==> src/rtl/branch_resolve_unit.sv <==
// Branch resolve unit: queues fetch predictions, checks them at resolve,
// drives predictor updates, redirects on mispredict and keeps statistics.
module branch_resolve_unit #(
  parameter int DEPTH = 4,
  parameter int CNT_W = 16
) (
  input  logic             clk_i,
  input  logic             rst_i,
  input  logic             pred_valid_i,
  input  logic [31:0]      pred_pc_i,
  input  logic             pred_taken_i,
  input  logic [31:0]      pred_target_i,
  input  logic             res_valid_i,
  input  logic [31:0]      res_pc_i,
  input  logic             res_taken_i,
  input  logic [31:0]      res_target_i,
  output logic             full_o,
  output logic             redirect_o,
  output logic [31:0]      redirect_pc_o,
  output logic             upd_valid_o,
  output logic [10:0]      upd_index_o,
  output logic             upd_taken_o,
  output logic [31:0]      upd_target_o,
  output logic             sync_err_o,
  output logic [CNT_W-1:0] br_cnt_o,
  output logic [CNT_W-1:0] mis_cnt_o
);

  localparam int PW = $clog2(DEPTH);
  localparam int CW = PW + 1;

  typedef struct packed {
    logic [31:0] pc;
    logic        taken;
    logic [31:0] target;
  } ent_t;

  typedef enum logic {NORMAL, RECOVER} state_t;

  state_t          state_q, state_d;
  ent_t            mem_q [DEPTH];
  logic [PW-1:0]   rd_ptr_q, rd_ptr_d;
  logic [PW-1:0]   wr_ptr_q, wr_ptr_d;
  logic [CW-1:0]   cnt_q, cnt_d;
  logic            redirect_q;
  logic [31:0]     redirect_pc_q;
  logic            upd_valid_q;
  logic [10:0]     upd_index_q;
  logic            upd_taken_q;
  logic [31:0]     upd_target_q;
  logic            sync_err_q;
  logic [CNT_W-1:0] br_cnt_q;
  logic [CNT_W-1:0] mis_cnt_q;

  ent_t head;
  logic empty;
  logic full;
  logic hit;
  logic pred_tk;
  logic mis;
  logic pop;
  logic push;
  logic overflow;
  logic desync;

  assign head  = mem_q[rd_ptr_q];
  assign empty = (cnt_q == '0);
  assign full  = (cnt_q == CW'(DEPTH));
  assign hit   = !empty && (head.pc == res_pc_i);

  // A missing or mismatched head is treated as a not-taken prediction.
  assign pred_tk = hit && head.taken;
  assign mis = res_valid_i &&
               ((pred_tk != res_taken_i) ||
                (res_taken_i && (head.target != res_target_i)));

  assign pop  = res_valid_i && !empty;
  assign push = pred_valid_i && (state_q == NORMAL) && !mis &&
                (!full || pop);

  assign overflow = pred_valid_i && (state_q == NORMAL) &&
                    full && !res_valid_i;
  assign desync   = res_valid_i && !hit;

  always_comb begin
    state_d = state_q;
    unique case (state_q)
      NORMAL:  if (mis) state_d = RECOVER;
      RECOVER: state_d = NORMAL;
      default: state_d = NORMAL;
    endcase
  end

  always_comb begin
    rd_ptr_d = rd_ptr_q;
    wr_ptr_d = wr_ptr_q;
    cnt_d    = cnt_q;
    if (mis) begin
      rd_ptr_d = '0;
      wr_ptr_d = '0;
      cnt_d    = '0;
    end else begin
      if (pop)  rd_ptr_d = rd_ptr_q + PW'(1);
      if (push) wr_ptr_d = wr_ptr_q + PW'(1);
      cnt_d = cnt_q + CW'(push) - CW'(pop);
    end
  end

  always_ff @(posedge clk_i) begin
    if (push) begin
      mem_q[wr_ptr_q] <= '{pc: pred_pc_i,
                           taken: pred_taken_i,
                           target: pred_target_i};
    end
  end

  always_ff @(posedge clk_i or posedge rst_i) begin
    if (rst_i) begin
      state_q       <= NORMAL;
      rd_ptr_q      <= '0;
      wr_ptr_q      <= '0;
      cnt_q         <= '0;
      redirect_q    <= 1'b0;
      redirect_pc_q <= '0;
      upd_valid_q   <= 1'b0;
      upd_index_q   <= '0;
      upd_taken_q   <= 1'b0;
      upd_target_q  <= '0;
      sync_err_q    <= 1'b0;
      br_cnt_q      <= '0;
      mis_cnt_q     <= '0;
    end else begin
      state_q     <= state_d;
      rd_ptr_q    <= rd_ptr_d;
      wr_ptr_q    <= wr_ptr_d;
      cnt_q       <= cnt_d;
      redirect_q  <= mis;
      upd_valid_q <= res_valid_i;
      if (mis) begin
        redirect_pc_q <= res_taken_i ? res_target_i
                                     : res_pc_i + 32'd4;
      end
      if (res_valid_i) begin
        upd_index_q  <= res_pc_i[12:2];
        upd_taken_q  <= res_taken_i;
        upd_target_q <= res_target_i;
        if (br_cnt_q != '1) br_cnt_q <= br_cnt_q + 1'b1;
      end
      if (mis && (mis_cnt_q != '1)) mis_cnt_q <= mis_cnt_q + 1'b1;
      if (overflow || desync) sync_err_q <= 1'b1;
    end
  end

  assign full_o        = full;
  assign redirect_o    = redirect_q;
  assign redirect_pc_o = redirect_pc_q;
  assign upd_valid_o   = upd_valid_q;
  assign upd_index_o   = upd_index_q;
  assign upd_taken_o   = upd_taken_q;
  assign upd_target_o  = upd_target_q;
  assign sync_err_o    = sync_err_q;
  assign br_cnt_o      = br_cnt_q;
  assign mis_cnt_o     = mis_cnt_q;

endmodule

==> config.mk <==
export PLATFORM = asap7
export DESIGN_NAME = branch_resolve_unit
export DESIGN_NICKNAME = d
export VERILOG_FILES = /design/src/rtl/branch_resolve_unit.sv
export SDC_FILE = /design/constraint.sdc
export NUM_CORES = 1
export LEC_CHECK = 0
export BUFFER_PORTS_ARGS = -buffer_cell BUFx2_ASAP7_75t_R
export CAP_MARGIN = 0
export CORE_ASPECT_RATIO = 1.1
export CORE_MARGIN = 0.75
export CORE_UTILIZATION = 27
export CORNER = TC
export DETAILED_ROUTE_END_ITERATION = 6
export PLACE_DENSITY = 0.42
export SLEW_MARGIN = 20
export SYNTH_ARGS = -nofsm -noshare
export SYNTH_HDL_FRONTEND = slang
export SYNTH_SLANG_ARGS = --single-unit
==> constraint.sdc <==
# times in ps, capacitances in fF
create_clock -name clk_i -period 1490 [get_ports clk_i]
set_input_delay 149 -clock clk_i [delete_from_list [all_inputs] [get_ports clk_i]]
set_output_delay 149 -clock clk_i [all_outputs]
set_load 1 [all_outputs]
Word-level counts from Yosys, hierarchy flattened --
Memory sizes are Yosys's and may differ from the RTL's. Index checks and enable logic that the tools add are counted.
Operators by class: add/subtract/negate cells 7, bitwise gates (word level) 1, reductions and logical operators 24, muxes and demuxes 10, equal/unequal tests 6
Operators with widths (number):
- 16-bit by 1-bit adder with 16-bit output, second input constant | 2
- 32-bit by 3-bit adder with 32-bit output, second input constant | 1
- 32-bit == test | 1
- 32-bit 2-to-1 mux | 1
- 16-bit inequality test, second input constant | 2
- 32-bit inequality test | 1
- 1-bit logical AND | 12
- 2-bit 2-to-1 mux | 4
- 1-bit zero test | 5
- 2-bit by 1-bit adder with 2-bit output, second input constant | 2
- 2-bit nonzero test | 2
- 3-bit by 1-bit adder with 3-bit output | 1
- 3-bit == test, second input constant | 1
- 3-bit zero test | 1
- 1-bit logical OR | 3
- 1-bit 2-to-1 mux | 3
- 3-bit 2-to-1 mux | 1
- 3-bit by 1-bit subtractor with 3-bit output | 1
- 1-bit case mux with 2 select lines | 1
- 2-bit AND reduction | 1
- 1-bit inequality test | 1
- 1-bit NOT | 1
Storage, ports and cells: output and inout port bits 112, RAM bits 260, word-level logic and storage cells 62, memories 1, bits in registers 119
Memories:
- mem_q | depth 4, width 65, rd ports 1, clocked after memory_dff 0, wr ports 1, RTL line 41 | ent_t mem_q [DEPTH];

Logic depth before layout (Yosys ltp) --
depth after elaboration 13, depth in mapped cells 20, mapped depth without buffers 15

Least setup slack after synthesis --
OpenSTA, ideal clock, no wires.
path kind input to register, start point in res_pc_i[15], end point reg cnt_q[2], data arrival time 616.7 ps, data required time 1471.2 ps, slack 854.5 ps, setup time 18.8 ps, buffers on the path 3, cell stages on the path 17, path through BUFx2 > NOR2x1 > AO32x1 > OR4x1 > AO211x2 > OR5x1 > OA31x2 > AO21x1 > BUFx6f > NAND2x2 > BUFx2 > NAND2x1 > AO21x1 > FAx1 > XNOR2x2 > XNOR2x2 > AND2x2
Between the ends: word-level cells in the longest chain between the ends 12
Ends and longest elaborated chain:
- start: declaration | RTL line 14 | input logic [31:0] res_pc_i,
- 32-bit == test * | RTL line 69 | assign hit = !empty && (head.pc == res_pc_i);
- 1-bit logical AND * | RTL line 69
- 1-bit logical AND * | RTL line 72 | assign pred_tk = hit && head.taken;
- 1-bit inequality test * | RTL line 74 | ((pred_tk != res_taken_i) ||
- 1-bit logical OR * | RTL line 74
- 1-bit logical AND * | RTL line 73 | assign mis = res_valid_i &&
- 1-bit zero test | RTL line 78 | assign push = pred_valid_i && (state_q == NORMAL) && !mis &&
- 1-bit logical AND (2 in series) | RTL line 78
- 3-bit by 1-bit adder with 3-bit output | RTL line 105 | cnt_d = cnt_q + CW'(push) - CW'(pop);
- 3-bit by 1-bit subtractor with 3-bit output | RTL line 105
- 3-bit 2-to-1 mux * | RTL line 98 | if (mis) begin
- named net cnt_d[2] | RTL line 44 | logic [CW-1:0] cnt_q, cnt_d;
- end signal: assignment | RTL line 136 | cnt_q <= cnt_d;
- end: declaration | RTL line 44
Mark *: on every way through the listed nets, which the timed path passes. The rest lies on a longest branch. A chain may end at the register's enable or synchronous reset.

Final worst setup path --
start point reg rd_ptr_q[1], end point reg cnt_q[2]
Between the ends: word-level cells in the longest chain between the ends 13, elaborated cells between the ends (all ways) 15, classes of those cells add/sub (2); eq/ne (3); mux (1); reduce/logical (8); memory (1)
Ends and longest elaborated chain:
- start: declaration | RTL line 42 | logic [PW-1:0] rd_ptr_q, rd_ptr_d;
- start signal: assignment | RTL line 134 | rd_ptr_q <= rd_ptr_d;
- memory 4 x 65 bit *
- 32-bit == test | RTL line 69
- 1-bit logical AND | RTL line 69
- 1-bit logical AND | RTL line 72
- 1-bit inequality test | RTL line 74
- 1-bit logical OR * | RTL line 74
- 1-bit logical AND * | RTL line 73
- 1-bit zero test | RTL line 78
- 1-bit logical AND (2 in series) | RTL line 78
- 3-bit by 1-bit adder with 3-bit output | RTL line 105
- 3-bit by 1-bit subtractor with 3-bit output | RTL line 105
- 3-bit 2-to-1 mux * | RTL line 98
- named net cnt_d[2] | RTL line 44
Marks and branches as above.

==> impl_results.md <==
- Final min period: 930 ps
- YS warnings: 1
- Number of synthesized register bits: 379
- Fin nets: 2477
- Hold Crit Start: redirect_pc_o[25]
- First-pass GRT wire length: 11100 um
- Slowest CP cell: NAND2x2
- Fillers: 4902
- Top_reg_cell synth: DFFHQNx1
- Die width: 32.2 um
- Synth top area share: 27.1%
- Reg2Reg Capture Point: cnt_q[2]
- Die height: 35.2 um
- Site Rows: 124
- Most frequent cells in the layout: NAND2x1 (403), OA21x2 (315), DFFHQNx1 (260)
- Clk_skew: 11.0 ps
- WP data arrival: 1008 ps
- Fin Setup TNS: 0 ps
- Diode count: 0
- Yosys top cell by area: DFFHQNx1
- Placer congestion estimate: 0.558
- Worst slew pin tran: 248 ps
- Largest net degree at the start of global routing: 116
- Min-Delay Path Class: flop to flop
- Area grow syn2layout: 12.4%
- DRC violations left: 0
- Worst-Skew Late Latency: 99 ps
- HPWL after detailed placement: 5720 um
- CP bufs+invs: 4
- RSZ-0062 raised after global routing: no
- Critical Path Max Stage Delay: 102 ps
- Crit path cell chain: BUFx6f, INVx2, BUFx3, OA211x2, NOR2x1, XNOR2x2, OR4x1, OR5x1, OA31x2, AO21x1, NAND2x2, AO21x2, INVx2, FAx1, XNOR2x2, XNOR2x2, AND2x2
- Area of the multi-input gates: 137 um2
- GR Util All Layers: 8.17%
- Critical path's top delay family: simple AND/OR/NAND/NOR gates
- Final Cell Area: 314 um2
- Fin crit share: 62.4%
- Crit path top cell by count: XNOR2x2
- Share of cells above drive strength 1: 39.6%
- Hold Buf Count CTS: 0
- Hold Path Cell Cnt: 1
- Reg2reg setup slack: 560 ps
- Post-CTS Setup Inserts: 0
- Average size of a mapped cell: 0.135 um2
- Root Driver: BUFx8
- Die area: 1130 um2
- Synth area leaders: DFFHQNx1 (27%), DFFASRHQNx1 (16%), NAND2x1 (13%)
- Most common cell after layout, fill and taps aside: NAND2x1
- Maximum clock rate: 1070 MHz
- Cell Area, Synth: 279 um2
- Resized cells post-CTS: 0
- Final WL: 7870 um
- PwrDens: 4790 nW/um2
- Asr flop ratio synth: 31.4%
- Synth Instances: 2062
- Final setup violation count: 0
- Via count: 19000
- Overflow after GRT: 0
- Longest Clk Path Bufs: 3
- Nature of the critical path startpoint: flop
- CTS tree: done
- Drt wl/cell: 2.95 um
- R2r startpoint: rd_ptr_q[1]
- Starting density of the core: 27.2%
- H-tree depth: 1
- Clock Sinks: 379
- Worst-path clk slew: 17 ps
- Via density: 7.11
- Hold EP: redirect_pc_o[25]
- ANT nets after route: 0
- Max Cap Viol: 0
- Placement-stage cell area: 302 um2
- Critical Path RT: 1567 ps
- Crit path max fanout: 71
- Num CTS Buffers: 24
- Crit path kind: flop to flop
- Endpoints failing hold: 0
- Vias in the first global route: 16600
- Max-slew violation count: 0
- Status: finished clean
- Total Power: 0.00150 W
- # port buffers: 245
- Placeable Area: 1030 um2
- 1st-pass router iterations: 4
- IO Count: 246
- FF+latch area: 121 um2
- Register area share after synthesis: 43.3%
- Synth unique cells: 44
- R2r worst-path depth: 17
- Leak: 241 nW
- Worst Setup End Kind: flop
- DR iter-0 viols: 340
- Relative slew slack: 22.5%
- Max VDD drop: 1350 uV
synth_stat cells, types with 2 or more instances:
master and instances:
NAND2x1 403, OA21x2 315, DFFHQNx1 260, INVx1 217, DFFASRHQNx1 119, AO21x1 116
OA211x2 101, BUFx2 84, XNOR2x2 74, AND2x2 61, OAI21x1 41, OR2x2 32
AND3x1 29, BUFx3 26, OR3x1 24, NOR2x1 22, XOR2x2 21, AOI21x1 17
AND4x1 13, OR4x1 12, AO211x2 11, XNOR2x1 10, OR5x1 8, BUFx4f 7
BUFx6f 6, AND5x1 4, AO22x1 4, BUFx12f 4, NOR3x1 4, AO32x1 2
INVx2 2
report_power, final:
part,switching (W),leakage (nW),internal [W]
clock network,0.000114,16.4,0.000146
logic,0.000282,144,0.000370
registers,0.0000918,80.5,0.000500
metal layers:
layer / track usage, % / vias to the layer above / routed length, um
M7: 0 / - / 0
M1: - / 7163 / -
M6: 0 / 0 / 0
M3: 15.3 / 811 / 3490
M2: 19.9 / 10900 / 3390
M4: 2.14 / 135 / 571
M5: 2.67 / 0 / 411
cell type report:
type / count / area share (%)
tap: 311 / 2.89
inverter: 221 / 3.13
multi-input combinational: 1334 / 43.8
clock inverter: 6 / 0.153
clock buffer: 38 / 3.25
tie: 119 / 1.66
sequential: 379 / 38.5
timing repair buffer: 263 / 6.65
how the worst max path moves through the flow:
stage                 startpoint        to  slack, ps  cells past startpoint
floorplan           res_pc_i[15]  cnt_q[2]        855                     17
global placement     rd_ptr_q[0]  cnt_q[2]        580                     17
detailed placement   rd_ptr_q[0]  cnt_q[2]        591                     17
CTS                  rd_ptr_q[0]  cnt_q[2]        590                     17
global route         rd_ptr_q[1]  cnt_q[2]        532                     17
finish               rd_ptr_q[1]  cnt_q[2]        560                     17
registers in the layout, summed over array words and instances (netlist names), 2 cells and up:
register,cells
mis_cnt_o,16
wr_ptr_q,2
cnt_q,3
mem_q,260
upd_index_o,11
redirect_pc_o,32
br_cnt_o,16
upd_target_o,32
rd_ptr_q,2
worst register-to-register path, stage delays in order (launching register included):
cell and delay, ps:
DFFASRHQNx1 58, BUFx6f 34, INVx2 119, BUFx3 76, OA211x2 89, NOR2x1 14, XNOR2x2 36, OR4x1 48
OR5x1 62, OA31x2 30, AO21x1 49, NAND2x2 104, AO21x2 62, INVx2 14, FAx1 27, XNOR2x2 42
XNOR2x2 28, AND2x2 19
logic make-up after synthesis:
logic type      synth area share, %
simple gates                   19.6
xor+xnor                       6.08
compound gates                 23.4
other cells                  0.0157
fa+ha+maj                    0.0731
buf+inv                        7.49
flops                          43.3
through the flow:
stage	worst slack (ps)	utilization, %	instances	hold slack, ps
floorplan	855	-	2180	56.0
global placement	580	29.4	2623	58.3
detailed placement	591	29.4	2623	58.3
CTS	590	30.5	2667	57.9
global route	532	30.6	2671	58.3
finish	560	30.6	2671	57.5
(Power assumes the default switching activity.)
